$ cat src/rtl/capture_sequencer.sv
// Ping-pong capture sequencer: arms on a settled front end, triggers on a comparator rising
// edge or timeout, writes one DEPTH-sample frame, then swaps banks once the reader is idle.
module capture_sequencer #(
  parameter int unsigned DATA_WIDTH    = 12,
  parameter int unsigned ADDR_WIDTH    = 10,
  parameter int unsigned TIMEOUT_TICKS = 4096
) (
  input  logic                  clk,
  input  logic                  rst,
  input  logic                  enable,
  input  logic                  stable,
  input  logic                  sig_in,
  input  logic                  adc_valid,
  input  logic [DATA_WIDTH-1:0] adc_data,
  input  logic                  rd_busy,
  output logic                  wr_en,
  output logic [ADDR_WIDTH-1:0] wr_addr,
  output logic [DATA_WIDTH-1:0] wr_data,
  output logic                  wr_buf,
  output logic                  rd_buf,
  output logic                  frame_done,
  output logic                  frame_valid,
  output logic                  auto_trig,
  output logic [15:0]           drop_cnt,
  output logic                  capturing
);

  localparam logic [ADDR_WIDTH-1:0] LAST_ADDR = {ADDR_WIDTH{1'b1}};
  localparam logic [15:0]           TMO_LAST  = 16'(TIMEOUT_TICKS - 1);
  localparam logic                  TMO_EN    = (TIMEOUT_TICKS != 0);

  typedef enum logic [2:0] {
    S_IDLE,
    S_ARM,
    S_WAIT_TRIG,
    S_CAPTURE,
    S_SWAP
  } state_t;

  state_t                  state, state_nxt;
  logic [ADDR_WIDTH-1:0]   count, count_nxt;
  logic [15:0]             tmo, tmo_nxt;
  logic                    auto_flag, auto_flag_nxt;
  logic                    sig_q;
  logic                    busy_q;
  logic                    wr_en_nxt;
  logic [ADDR_WIDTH-1:0]   wr_addr_nxt;
  logic [DATA_WIDTH-1:0]   wr_data_nxt;
  logic                    wr_buf_nxt;
  logic                    frame_done_nxt;
  logic                    frame_valid_nxt;
  logic                    auto_trig_nxt;
  logic [15:0]             drop_cnt_nxt;

  logic go;
  logic sig_edge;
  logic busy_rise;

  assign go        = enable & stable;
  assign sig_edge  = adc_valid & sig_in & ~sig_q;
  assign busy_rise = rd_busy & ~busy_q;

  // Next-state and next-output logic for the whole sequencer.
  always_comb begin
    state_nxt       = state;
    count_nxt       = count;
    tmo_nxt         = tmo;
    auto_flag_nxt   = auto_flag;
    wr_en_nxt       = 1'b0;
    wr_addr_nxt     = wr_addr;
    wr_data_nxt     = wr_data;
    wr_buf_nxt      = wr_buf;
    frame_done_nxt  = 1'b0;
    frame_valid_nxt = frame_valid;
    auto_trig_nxt   = auto_trig;
    drop_cnt_nxt    = drop_cnt;

    if (busy_rise) frame_valid_nxt = 1'b0;

    case (state)
      S_IDLE: begin
        if (go) state_nxt = S_ARM;
      end

      S_ARM: begin
        count_nxt     = '0;
        tmo_nxt       = '0;
        auto_flag_nxt = 1'b0;
        state_nxt     = go ? S_WAIT_TRIG : S_IDLE;
      end

      S_WAIT_TRIG: begin
        if (!go) begin
          state_nxt = S_IDLE;
        end else if (adc_valid) begin
          if (sig_edge || (TMO_EN && (tmo == TMO_LAST))) begin
            // Edge wins over timeout when both occur on the same tick.
            auto_flag_nxt = ~sig_edge;
            wr_en_nxt     = 1'b1;
            wr_addr_nxt   = '0;
            wr_data_nxt   = adc_data;
            count_nxt     = ADDR_WIDTH'(1);
            state_nxt     = S_CAPTURE;
          end else begin
            tmo_nxt = tmo + 16'd1;
          end
        end
      end

      S_CAPTURE: begin
        if (!go) begin
          state_nxt = S_IDLE;
        end else if (adc_valid) begin
          wr_en_nxt   = 1'b1;
          wr_addr_nxt = count;
          wr_data_nxt = adc_data;
          if (count == LAST_ADDR) begin
            state_nxt = S_SWAP;
          end else begin
            count_nxt = count + ADDR_WIDTH'(1);
          end
        end
      end

      S_SWAP: begin
        if (!rd_busy) begin
          wr_buf_nxt      = ~wr_buf;
          frame_done_nxt  = 1'b1;
          frame_valid_nxt = 1'b1;
          auto_trig_nxt   = auto_flag;
          state_nxt       = go ? S_ARM : S_IDLE;
        end else if (adc_valid && (drop_cnt != 16'hFFFF)) begin
          drop_cnt_nxt = drop_cnt + 16'd1;
        end
      end

      default: begin
        state_nxt = S_IDLE;
      end
    endcase
  end

  // State and output registers.
  always_ff @(posedge clk) begin
    if (rst) begin
      state       <= S_IDLE;
      count       <= '0;
      tmo         <= '0;
      auto_flag   <= 1'b0;
      sig_q       <= 1'b0;
      busy_q      <= 1'b0;
      wr_en       <= 1'b0;
      wr_addr     <= '0;
      wr_data     <= '0;
      wr_buf      <= 1'b0;
      rd_buf      <= 1'b1;
      frame_done  <= 1'b0;
      frame_valid <= 1'b0;
      auto_trig   <= 1'b0;
      drop_cnt    <= '0;
      capturing   <= 1'b0;
    end else begin
      state       <= state_nxt;
      count       <= count_nxt;
      tmo         <= tmo_nxt;
      auto_flag   <= auto_flag_nxt;
      if (adc_valid) sig_q <= sig_in;
      busy_q      <= rd_busy;
      wr_en       <= wr_en_nxt;
      wr_addr     <= wr_addr_nxt;
      wr_data     <= wr_data_nxt;
      wr_buf      <= wr_buf_nxt;
      rd_buf      <= ~wr_buf_nxt;
      frame_done  <= frame_done_nxt;
      frame_valid <= frame_valid_nxt;
      auto_trig   <= auto_trig_nxt;
      drop_cnt    <= drop_cnt_nxt;
      capturing   <= (state_nxt == S_CAPTURE);
    end
  end

endmodule

$ cat config.mk
export PLATFORM = ihp-sg13g2
export DESIGN_NAME = capture_sequencer
export DESIGN_NICKNAME = d
export VERILOG_FILES = /design/src/rtl/capture_sequencer.sv
export SDC_FILE = /design/constraint.sdc
export NUM_CORES = 1
export LEC_CHECK = 0
export BUFFER_PORTS_ARGS = -buffer_cell sg13g2_buf_2
export CAP_MARGIN = 25
export CORE_ASPECT_RATIO = 1.1
export CORE_UTILIZATION = 45
export DETAILED_ROUTE_END_ITERATION = 10
export HOLD_SLACK_MARGIN = 0.15
export PLACE_DENSITY = 0.66
export SLEW_MARGIN = 10
export SYNTH_ARGS = -nofsm -noshare
export SYNTH_HDL_FRONTEND = slang
export SYNTH_SLANG_ARGS = --single-unit
$ cat constraint.sdc
create_clock -name clk -period 4.2 [get_ports clk]
set_clock_uncertainty 0.15 [all_clocks]
set_input_delay 1.05 -clock clk [delete_from_list [all_inputs] [get_ports clk]]
set_output_delay 1.05 -clock clk [all_outputs]
set_load 0.01 [all_outputs]
After elaboration in Yosys (flattened, before gate mapping)
Index checks and enable logic that the tools add are counted.
{"block": "totals", "inputBits": 19, "output_inout_bits": 45, "ff_bits": 77}
{"block": "op_classes", "reduce_logical": 13, "n_mux": 50, "n_bitwise": 11, "add_sub_neg": 3, "n_eq_ne": 15}
{"cell": "$mux W10", "count": 11}
{"cell": "$mux W12", "count": 5}
{"cell": "$mux W16", "count": 3}
{"cell": "$add A16 B1 Y16 const B", "count": 2}
{"cell": "$pmux W16 S2", "count": 1}
{"cell": "$pmux W10 S3", "count": 1}
{"cell": "$mux W3", "count": 8}
{"cell": "$pmux W12 S2", "count": 1}
{"cell": "$pmux W10 S2", "count": 1}
{"cell": "$eq A16 B12 Y1 const B", "count": 1}
{"cell": "$ne A16 B16 Y1 const B", "count": 1}
{"cell": "$mux W1", "count": 15}
{"cell": "$pmux W3 S5", "count": 1}
{"cell": "$ne A2 B2 Y1 const B", "count": 7}
{"cell": "$add A10 B1 Y10 const B", "count": 1}
{"cell": "$eq A10 B10 Y1 const B", "count": 1}
{"cell": "$eq A3 B2 Y1 const B", "count": 3}
{"cell": "$reduce_and A4 Y1", "count": 2}
{"cell": "$not A1 Y1", "count": 7}
{"cell": "$reduce_and A7 Y1", "count": 1}
{"cell": "$reduce_and A6 Y1", "count": 1}
{"cell": "$and A1 B1 Y1", "count": 4}
{"cell": "$pmux W1 S2", "count": 2}
{"cell": "$reduce_bool A2 Y1", "count": 2}
{"cell": "other kinds (10)", "count": 10}

Logic depth before layout (Yosys ltp)
Gate-level depths: netlist of run 1.
{"block": "logic_depth", "ltp_word": 8, "mapped_depth": 8}

Worst setup path after synthesis of run 1
Ideal clock, no wire load.
{"block": "synth_path", "path_type": "input-to-reg", "startpoint": "input port adc_valid", "endpoint": "register tmo[11]", "t_arrival_ns": 2.079, "path_slack_ns": 1.849, "path_stages": 8, "n_path_buf": 3, "required_ns": 3.928, "path_cell_list": "buf_2 > nand3_1 > o21ai_1 > nand3_1 > buf_2 > buf_2 > nor4_1 > mux2_1"}
{"block": "synth_between", "elab_chain_len": 5, "elab_cells_between_ends": 6, "classes_between": "eq/ne (2); bitwise (2); reduce/logical (2)"}
{"element": "start, declared", "line": "13", "text": "input logic adc_valid,"}
{"element": "$and A1 B1 Y1 (2 in series)", "line": "60", "text": "assign sig_edge = adc_valid & sig_in & ~sig_q;"}
{"element": "$logic_or A1 B1 Y1", "line": "96", "text": "if (sig_edge || (TMO_EN && (tmo == TMO_LAST))) begin"}
{"element": "$ne A2 B2 Y1 (no line)"}
{"element": "$reduce_and A4 Y1 (no line) (*)"}
{"element": "end signal, assigned", "line": "165", "text": "tmo <= tmo_nxt;"}
{"element": "end, declared", "line": "42", "text": "logic [15:0] tmo, tmo_nxt;"}
Mark *: on every way between the ends. The rest lies on a longest branch, timed or not.
A chain may end at the register's enable or synchronous reset.

Worst setup path after layout of run 1
{"block": "layout_path", "startpoint": "input port adc_valid", "endpoint": "register tmo[5]"}
The elaborated chain is that of the path after synthesis.

==> results of run 1 <==
[per-layer routing]
layer   part of all wire (%)  track usage, %  wire length, um
Metal4                   2.5          0.2161              347
Metal5                     0               0                0
Metal3                    41           10.91             5616
Metal2                    57           18.25             7754
[critical path: cells and delay by family]
| kind | cells | cell delay (ns) |
|---|---|---|
| AOI/OAI and AO/OA | 1 | 0.22 |
| buffers and inverters | 3 | 0.41 |
| and+or+nand+nor | 3 | 0.50 |
| muxes | 1 | 0.19 |
[power groups by stage]
| stage | combinational [mW] | clock (mW) | sequential (mW) |
|---|---|---|---|
| after floorplan | 0.0305 | 0 | 1.00 |
| after global placement | 0.0437 | 0 | 1.00 |
| after detailed placement | 0.0441 | 0 | 1.00 |
| after CTS | 0.0444 | 0.495 | 0.992 |
| after global routing | 0.0516 | 0.524 | 0.991 |
| final | 0.0457 | 0.481 | 0.992 |
[placed cells by master, fill, tap and decap left out, types with 3 or more instances in the layout]
| master | n |
|---|---|
| dfrbpq_1 | 77 |
| tiehi | 77 |
| buf_2 | 63 |
| nor2_1 | 46 |
| a21oi_1 | 42 |
| o21ai_1 | 39 |
| buf_1 | 32 |
| nand3_1 | 30 |
| inv_1 | 27 |
| nand4_1 | 22 |
| nor3_1 | 22 |
| and2_1 | 20 |
| nand2_1 | 18 |
| mux2_1 | 16 |
| buf_8 | 16 |
| nor4_1 | 14 |
| a221oi_1 | 7 |
| nand2b_1 | 6 |
| and3_1 | 5 |
| nor2b_1 | 5 |
| or4_1 | 5 |
| or3_1 | 5 |
| xnor2_1 | 5 |
| nand3b_1 | 4 |
| and4_1 | 4 |
| or2_1 | 3 |
[sequential cells by signal (all words and copies together), names as in the netlist]
signal,count
drop_cnt,16
tmo,16
wr_data,12
count,10
wr_addr,10
state,3
auto_flag,1
auto_trig,1
busy_q,1
capturing,1
frame_done,1
frame_valid,1
rd_buf,1
sig_q,1
wr_buf,1
wr_en,1
[metrics by stage]
stage | cell area [um2] | setup slack, ns
floorplan | 8069 | 1.849
global placement | 8529 | 1.573
detailed placement | 8529 | 1.554
CTS | 8938 | 1.911
global route | 8938 | 1.711
finish | 8938 | 1.883
[cell families after synthesis]
logic type,synth area share (%)
other,0.09655
AND/OR/NAND/NOR,26.60
multiplexers,3.862
AO/OA/AOI/OAI,11.80
buffers and inverters,6.300
flip-flops,50.18
XOR/XNOR,1.159
[how the worst max path moves through the flow]
stage                   end  cells after the start  slack [ns]       from
detailed placement   tmo[5]                      8        1.55  adc_valid
global placement     tmo[5]                      8        1.57  adc_valid
finish               tmo[5]                      8        1.88  adc_valid
floorplan           tmo[11]                      8        1.85  adc_valid
CTS                  tmo[5]                      8        1.91  adc_valid
global route         tmo[3]                      8        1.71  adc_valid
[area by class of cell]
cell class / instances / area [um2]
flip-flops and latches: 77 / 3772
clock buffers: 17 / 391.9
multi-input cells: 326 / 3264
repair buffers: 95 / 803.8
fillers: 919 / 7319
clock inverters: 3 / 16.33
tie cells: 77 / 558.8
inverters: 24 / 130.6
==> flow_summary.toml, run 1 <==
[outcome]
status = "complete, but fails checks"
violations = "max-fanout violations"

[logic_synthesis]
syn_area_per_cell_um2 = 15.99
synth_warnings = 1
syn_area_mm2 = 0.007517
synth_cell_types = 33
yosysTopAreaCell = "dfrbpq_1"
ys_seq_area_share_pct = 50.18
synth_top_area_share_pct = 50.18
syn_inst = 470
synthTopCellsByArea = "dfrbpq_1 (50%), a21oi_1 (5.1%), o21ai_1 (4.7%), nor2_1 (4.4%), mux2_1 (3.9%)"
yosys_register_bits = 77
synth_flop_cell = "dfrbpq_1"
synthMostInstantiatedCell = "dfrbpq_1"
synth_top_cells_by_count = "dfrbpq_1 (77), nor2_1 (46), a21oi_1 (42)"

[worst_hold_path]
holdPathStages = 2
min_to = "sig_q"
hp-class = "reg2reg"
hold_start = "sig_q"

[timing]
final.setup.tns_ns = 0
fin_crit_sh_pct = 55.17
max_freq_mhz = 431.5
slew_viol_final = 0
drv_fanout = 1
rsz0062_at_grt = "no"
holdWs_ns = 0.1545
hold_violations = 0
relSlewSlack_pct = 82.09
period_needed_ns = 2.317
finalSetupViolations = 0
tightest_slew_ns = 0.4490

[pwr]
power_density_mw_per_mm2 = 169.9
power.total_mw = 1.519
combPwrFrac_pct = 3.0
pwr-share-clk_pct = 31.7
pwr-share-seq_pct = 65.3
p_int_mw = 1.293
p_leak_nw = 491.7
switchingPower_uw = 225.6
switching_share_pct = 14.85
peakVddDrop_uv = 2677

[critical_path]
crit_chain = "buf_2, nand3_1, o21ai_1, nand3_1, buf_1, buf_1, nor4_1, mux2_1"
crit_path_end_kind = "flip-flop"
crit_fanout = 8
slowest_delay_ns = 0.22
cp-start-kind = "input pin"
crit_required_ns = 4.27
worstPathArrival_ns = 2.39
r2r-end = "wr_data[4]"
cp_slowest_cell = "o21ai_1"
r2r_cells = 6
reg2reg_slack_ns = 2.32
crit_type = "in2reg"
r2r_start = "tmo[3]"

[clocking]
clock_path_buffers = 2
numCtsBuffers = 17
cts_resized = 0
cts_setup_buffers = 0
cts_tree = "built"
cts-root-buf = "buf_4"
cts.sinks = 77
ctsHtreeMaxLevel = 4
ctsHoldBuffers = 0
path_clk_slew_ns = 0.03
insertion_delay_ns = 0.34

[grt]
grt_overflow = 0
grt_pass1_wl_mm = 22.20
grt_max_degree = 17
gr-usage-all-layers_pct = 7.156
antenna_found_initial = 0
grt_pass1_vias = 3578

[die]
start_util_pct = 46.24
die-area_mm2 = 0.02699
core-area_mm2 = 0.01626
die_w_um = 158.2
rows = 35
ios = 64
die_h_um = 170.6
tap_cells = 0

[drt]
vias = 3634
final_antenna_net_count = 0
drc = 0
vias_per_cell = 5.871
dr.pass1.iters = 4
wire_per_inst_um = 22.16
wirelength_mm = 13.72
first_iter_violations = 196

[layout]
nets = 637
drive_gt1_share_pct = 13.57
n_antenna_cell = 0
final-instance-count-excl-fill = 619
area_growth_pct = 18.90
final_util_pct = 54.98

[placement]
gp_congestion = 0.5096
dp.cells = 599
dp_hpwl_mm = 10.47
portBuffers = 63

[run]
drv_cap = 0
(Power assumes the default switching activity.)
==> run 2: changes to the inputs <==
==> constraint.sdc (replaced) <==
create_clock -name clk -period 2.29 [get_ports clk]
set_clock_uncertainty 0.15 [all_clocks]
set_input_delay 0.5725 -clock clk [delete_from_list [all_inputs] [get_ports clk]]
set_output_delay 0.5725 -clock clk [all_outputs]
set_load 0.01 [all_outputs]
==> run 2 against run 1 <==
Against the previous run:
- largest cell class unchanged
- setup slack worse by 1.5 ns
- count of clock-buffer cells in the layout is the same
- sequential power grew 83%
- cell area increased by 0.16%
- final cell count increased by 0.32%
- the flow still finishes with violations (max-fanout violations)
- via count is 0.61% lower
- first-iteration DRC count increased by 17%
- power grew 83%
- critical path depth is 2 lower
- register-to-register slack worse by 1.9 ns
- clock power rose by 83%
- utilization grew 0.089 points
==> flow_summary.toml, run 2 (synthesis results as in run 1) <==
[pwr]
p_leak_nw = 487.2
switchingPower_uw = 412.3
combPwrFrac_pct = 3.0
switching_share_pct = 14.81
power_density_mw_per_mm2 = 310.9
peakVddDrop_uv = 4272
pwr-share-clk_pct = 31.7
pwr-share-seq_pct = 65.4
p_int_mw = 2.371

[placement]
gp_congestion = 0.5082
portBuffers = 63
dp_hpwl_mm = 10.58
place_area_mm2 = 0.008544

[timing]
relSlewSlack_pct = 81.13
fin_crit_sh_pct = 82.47
hold_violations = 0
finalSetupViolations = 0
drv_fanout = 1
rsz0062_at_grt = "no"
tightest_slew_ns = 0.4732
holdWs_ns = 0.1559
period_needed_ns = 1.889
max_freq_mhz = 529.5
slew_viol_final = 0
final.setup.tns_ns = 0

[critical_path]
r2r-end = "wr_data[10]"
crit_required_ns = 2.35
r2r_start = "tmo[3]"
crit_chain = "nand4_1, nor4_2, a21oi_1, buf_1, o21ai_1, a21oi_1"
crit_type = "reg2reg"
cp-start-kind = "flip-flop"
cp_slowest_cell = "nor4_2"
reg2reg_slack_ns = 0.40
crit_top_cell = "a21oi_1"
slowest_delay_ns = 0.37
r2r_cells = 6
crit_path_end_kind = "flip-flop"
worstPathArrival_ns = 1.95
crit_fanout = 8

[drt]
drc = 0
wirelength_mm = 13.61
vias = 3612
vias_per_cell = 5.816
wire_per_inst_um = 21.91
dr.pass1.iters = 4
metal2_length_mm = 7.626
wl_metal4_um = 505
final_antenna_net_count = 0
wl_metal3_mm = 5.473
first_iter_violations = 230

[clocking]
path_clk_slew_ns = 0.03
cts_tree = "built"
cts_setup_buffers = 0
numCtsBuffers = 17
cts_resized = 0
ctsHtreeMaxLevel = 4
cts-root-buf = "buf_4"
cts.sinks = 77
clock_path_buffers = 2
ctsHoldBuffers = 0
insertion_delay_ns = 0.34

[grt]
grt_max_degree = 17
gr-usage-all-layers_pct = 7.138
grt_pass1_vias = 3599
grt_pass1_wl_mm = 22.21
grt_overflow = 0
antenna_found_initial = 0

[layout]
nets = 639
design_area_mm2 = 0.008952
most-common-layout-cells = "dfrbpq_1 (77), tiehi (77), buf_2 (63)"
reg_top3 = "drop_cnt: 16 flops, tmo: 16 flops, wr_data: 12 flops"
seq_area_mm2 = 0.003772
area_growth_pct = 19.09
fillers = 946
drive_gt1_share_pct = 13.53
n_antenna_cell = 0
multiInputGateArea_mm2 = 0.003264

[worst_hold_path]
holdPathStages = 2
min_to = "wr_addr[7]"
hold_start = "wr_addr[7]"
hp-class = "reg2reg"

[outcome]
status = "complete, but fails checks"
violations = "max-fanout violations"

[die]
tap_cells = 0
rows = 35
die_h_um = 170.6
start_util_pct = 46.24
core-area_mm2 = 0.01626
die_w_um = 158.2
ios = 64
die-area_mm2 = 0.02699

[run]
drv_cap = 0
[run 2: cell types whose count changed in the layout (fill, tap and decap cells not counted), sizes merged]
cell,change
buf,+2
[run 2: final cells by class]
cell class	count	area share [%]
flip-flops and latches	77	42.14
multi-input cells	326	36.46
repair buffers	97	9.141
tie cells	77	6.242
clock buffers	17	4.378
inverters	24	1.459
clock inverters	3	0.1824
[run 2: worst max-delay path by stage]
stage	start	endpoint	cells after the start
floorplan	adc_valid	tmo[11]	8
detailed placement	adc_valid	tmo[5]	7
CTS	tmo[3]	wr_data[1]	6
global placement	adc_valid	tmo[5]	7
finish	tmo[3]	wr_data[10]	6
global route	tmo[5]	wr_data[5]	6
[run 2: layer usage]
metal	vias up	global-route usage, %	share of wire (%)
Metal1	1942	-	-
Metal2	1572	18.87	56
Metal3	98	10.52	40
Metal4	0	0	3.7
Metal5	-	0	0
[run 2: power by group through the flow]
stage	Sequential (mW)	Combinational, mW	Clock (mW)
6_report	1.82	0.0824	0.881
3_3_place_gp	1.84	0.0799	0
3_5_place_dp	1.84	0.0809	0
4_1_cts	1.82	0.0811	0.903
2_1_floorplan	1.84	0.0559	0
5_1_grt	1.82	0.0950	0.960
[run 2: critical path: cells and delay by family, from the launching register on]
| kind | cells | cell delay, ns |
|---|---|---|
| and+or+nand+nor | 2 | 0.63 |
| AOI/OAI and AO/OA | 3 | 0.56 |
| DFF | 1 | 0.22 |
| buffers and inverters | 1 | 0.23 |
[run 2: per-stage QoR]
step	instances	setup slack [ns]	utilization [%]	total power, mW
after CTS	621	0.4067	55.07	2.804
after floorplan	546	0.4163	-	1.894
after detailed placement	601	0.1923	52.56	1.920
final	621	0.4015	55.07	2.784
after global routing	621	0.2471	55.07	2.874
after global placement	601	0.2267	52.56	1.919
==> run 3: changes to the inputs <==
--- a/config.mk
+++ b/config.mk
@@ -5,13 +5,14 @@
 export SDC_FILE = /design/constraint.sdc
 export NUM_CORES = 1
 export LEC_CHECK = 0
+export ABC_AREA = 1
 export BUFFER_PORTS_ARGS = -buffer_cell sg13g2_buf_2
 export CAP_MARGIN = 25
 export CORE_ASPECT_RATIO = 1.1
 export CORE_UTILIZATION = 45
 export DETAILED_ROUTE_END_ITERATION = 10
 export HOLD_SLACK_MARGIN = 0.15
-export PLACE_DENSITY = 0.66
+export PLACE_DENSITY = 0.7
 export SLEW_MARGIN = 10
 export SYNTH_ARGS = -nofsm -noshare
 export SYNTH_HDL_FRONTEND = slang
==> constraint.sdc (replaced) <==
create_clock -name clk -period 1.63 [get_ports clk]
set_clock_uncertainty 0.15 [all_clocks]
set_input_delay 0.4075 -clock clk [delete_from_list [all_inputs] [get_ports clk]]
set_output_delay 0.4075 -clock clk [all_outputs]
set_load 0.01 [all_outputs]
==> run 3 against run 2 <==
Against the previous run:
- the flow still finishes with violations (max-fanout violations)
- hold slack got worse by 0.014 ns
- die area fell by 5.5%
- combinational power rose by 120%
- critical path type unchanged
- critical endpoint is now count[3]
- largest cell class unchanged
- largest power group unchanged
- highest routed layer unchanged
==> flow_summary.toml, run 3 <==
[pwr]
power_density_mw_per_mm2 = 406.4
p_leak_nw = 385.3
peakVddDrop_uv = 5826

[timing]
slew_viol_final = 0
drv_fanout = 1
period_needed_ns = 1.619
max_freq_mhz = 617.7
tightest_slew_ns = 0.3619
rsz0062_at_grt = "yes"
finalSetupViolations = 0
worst_slack_ns = 0.01108
fin_crit_sh_pct = 99.32
holdWs_ns = 0.1422
hold_violations = 0
relSlewSlack_pct = 85.57

[logic_synthesis]
ys_seq_area_share_pct = 53.90
yosys_register_bits = 77
synth_top_area_share_pct = 53.90
synthXorXnorAreaFrac_pct = 0.2074
synthTopCellsByArea = "dfrbpq_1 (54%), nor2_1 (7.8%), a21oi_1 (7.6%), nand2_1 (6.2%), inv_1 (5.8%)"
syn_area_mm2 = 0.006998
synth_top_cells_by_count = "dfrbpq_1 (77), nor2_1 (75), inv_1 (74)"
synthMuxAreaShare_pct = 0
yosysTopAreaCell = "dfrbpq_1"
synth_comb_area_leader = "simple AND/OR/NAND/NOR gates"
synth_cell_types = 27
syn_inst = 480
synth_flop_cell = "dfrbpq_1"
synthMostInstantiatedCell = "dfrbpq_1"
synth_warnings = 1
syn_area_per_cell_um2 = 14.58
synth-compound-area-share_pct = 12.78
yosys.area_share.simple_pct = 24.76

[clocking]
ctsHtreeMaxLevel = 4
cts.sinks = 77
clock_path_buffers = 2
cts_tree = "built"
path_clk_slew_ns = 0.03
insertion_delay_ns = 0.34
numCtsBuffers = 17
cts-root-buf = "buf_4"

[die]
rows = 34
tap_cells = 0
die_h_um = 165.8
ios = 64
die_w_um = 153.9
start_util_pct = 45.93
core-area_mm2 = 0.01524
die-area_mm2 = 0.02552

[critical_path]
slowest_delay_ns = 0.19
crit_required_ns = 1.69
cp_top_family = "simple AND/OR/NAND/NOR gates"
crit_path_end_kind = "flip-flop"
crit_type = "reg2reg"
crit_top_cell = "nand2_2"
cp-start-kind = "flip-flop"
cp_slowest_cell = "dfrbpq_2"
crit_fanout = 7
critPathBufInv = 3
crit_chain = "nand2_2, nor2b_2, nand4_1, buf_1, nor3_2, nand3_1, buf_1, a21oi_2, nand2_2, buf_8, nand2_2, nand2_2, nor2_2"
worstPathArrival_ns = 1.68

[run]
drv_cap = 0

[layout]
layout_commonest_cell = "tiehi"
area_growth_pct = 40.94
n_antenna_cell = 0
drive_gt1_share_pct = 21.79
most-common-layout-cells = "tiehi (77), inv_1 (74), buf_2 (72)"
reg_top3 = "drop_cnt: 16 flops, tmo: 16 flops, wr_data: 12 flops"
design_area_mm2 = 0.009863
nets = 757

[drt]
dr.pass1.iters = 4
wire_per_inst_um = 19.28
drc = 0
wirelength_mm = 14.25
vias_per_cell = 5.035
wl_metal4_um = 262
wl_metal3_mm = 5.831
vias = 3721
first_iter_violations = 171
final_antenna_net_count = 0
metal2_length_mm = 8.157

[placement]
place_area_mm2 = 0.008515
dp_hpwl_mm = 9.977
gp_congestion = 0.4880
post-place-ws_ns = 0.004215
portBuffers = 63

[grt]
gr-usage-all-layers_pct = 7.403
grt_overflow = 0
grt_pass1_vias = 3709
grt_pass1_wl_mm = 21.96
grt_max_degree = 17
antenna_found_initial = 0

[worst_hold_path]
hp-class = "reg2reg"

[outcome]
violations = "max-fanout violations"
status = "complete, but fails checks"
## run 3: cell count changes after synthesis, moves of 17 or more
| cell | delta |
|---|---|
| a21oi_1 | +17 |
| and2_1 | -19 |
| buf_1 | -24 |
| inv_1 | +50 |
| nand2_1 | +42 |
| nand4_1 | -18 |
| nor2_1 | +29 |
## run 3: layout make-up
cell class,instances,area [um2]
Fill cell,826,5374
Sequential cell,77,3785
Multi-Input combinational cell,311,2791
Timing Repair Buffer,179,1905
Tie cell,77,558.8
Inverter,75,415.5
Clock buffer,17,391.9
Clock inverter,3,16.33
## run 3: routing by layer
| layer | vias to the layer above | global-route usage [%] | share of wire [%] |
|---|---|---|---|
| Metal1 | 2037 | - | - |
| Metal2 | 1632 | 19.15 | 57 |
| Metal3 | 52 | 11.29 | 41 |
| Metal4 | 0 | 0.01756 | 1.8 |
| Metal5 | - | 0 | 0 |
## run 3: final timing paths
path | from | endpoint | slack, ns | cells after the start
worst max-delay path | tmo[0] | count[3] | 0.01 | 13
worst min register to register | wr_addr[5] | wr_addr[5] | 0.14 | 2
worst max register to register | tmo[0] | count[3] | 0.01 | 13
worst min-delay path | wr_addr[5] | wr_addr[5] | 0.14 | 2
## run 3: stage by stage
stage / total power [mW] / setup TNS, ns / instances / utilization, %
global placement: 2.740 / 0 / 660 / 55.88
global route: 4.146 / -1.201 / 739 / 64.73
detailed placement: 2.744 / 0 / 660 / 55.88
floorplan: 2.681 / 0 / 556 / -
finish: 4.008 / 0 / 739 / 64.73
CTS: 4.027 / 0 / 712 / 61.99
## run 3: repair_timing
action,4_1_cts,5_1_grt
setup endpoints to repair,0,59
gates resized for setup,0,58
endpoints found under the hold margin,21,0
hold buffers,32,0
setup buffers,0,27
## run 3: power breakdown
group | switching, mW | internal, mW
registers | 0.00511 | 2.57
clock network | 0.507 | 0.746
logic | 0.102 | 0.0798
## run 3: cells by family after synthesis
kind of cell / count (synthesis)
DFF: 77
buffers and inverters: 91
AOI/OAI and AO/OA: 98
xor gates and xnor gates: 1
other: 1
and+or+nand+nor: 212
## run 3: worst min-delay path: cells and delay by family (launching register included)
family	cells	cell delay (ns)
AOI/OAI and AO/OA	1	0.05
DFF	1	0.18
buffers and inverters	1	0.03
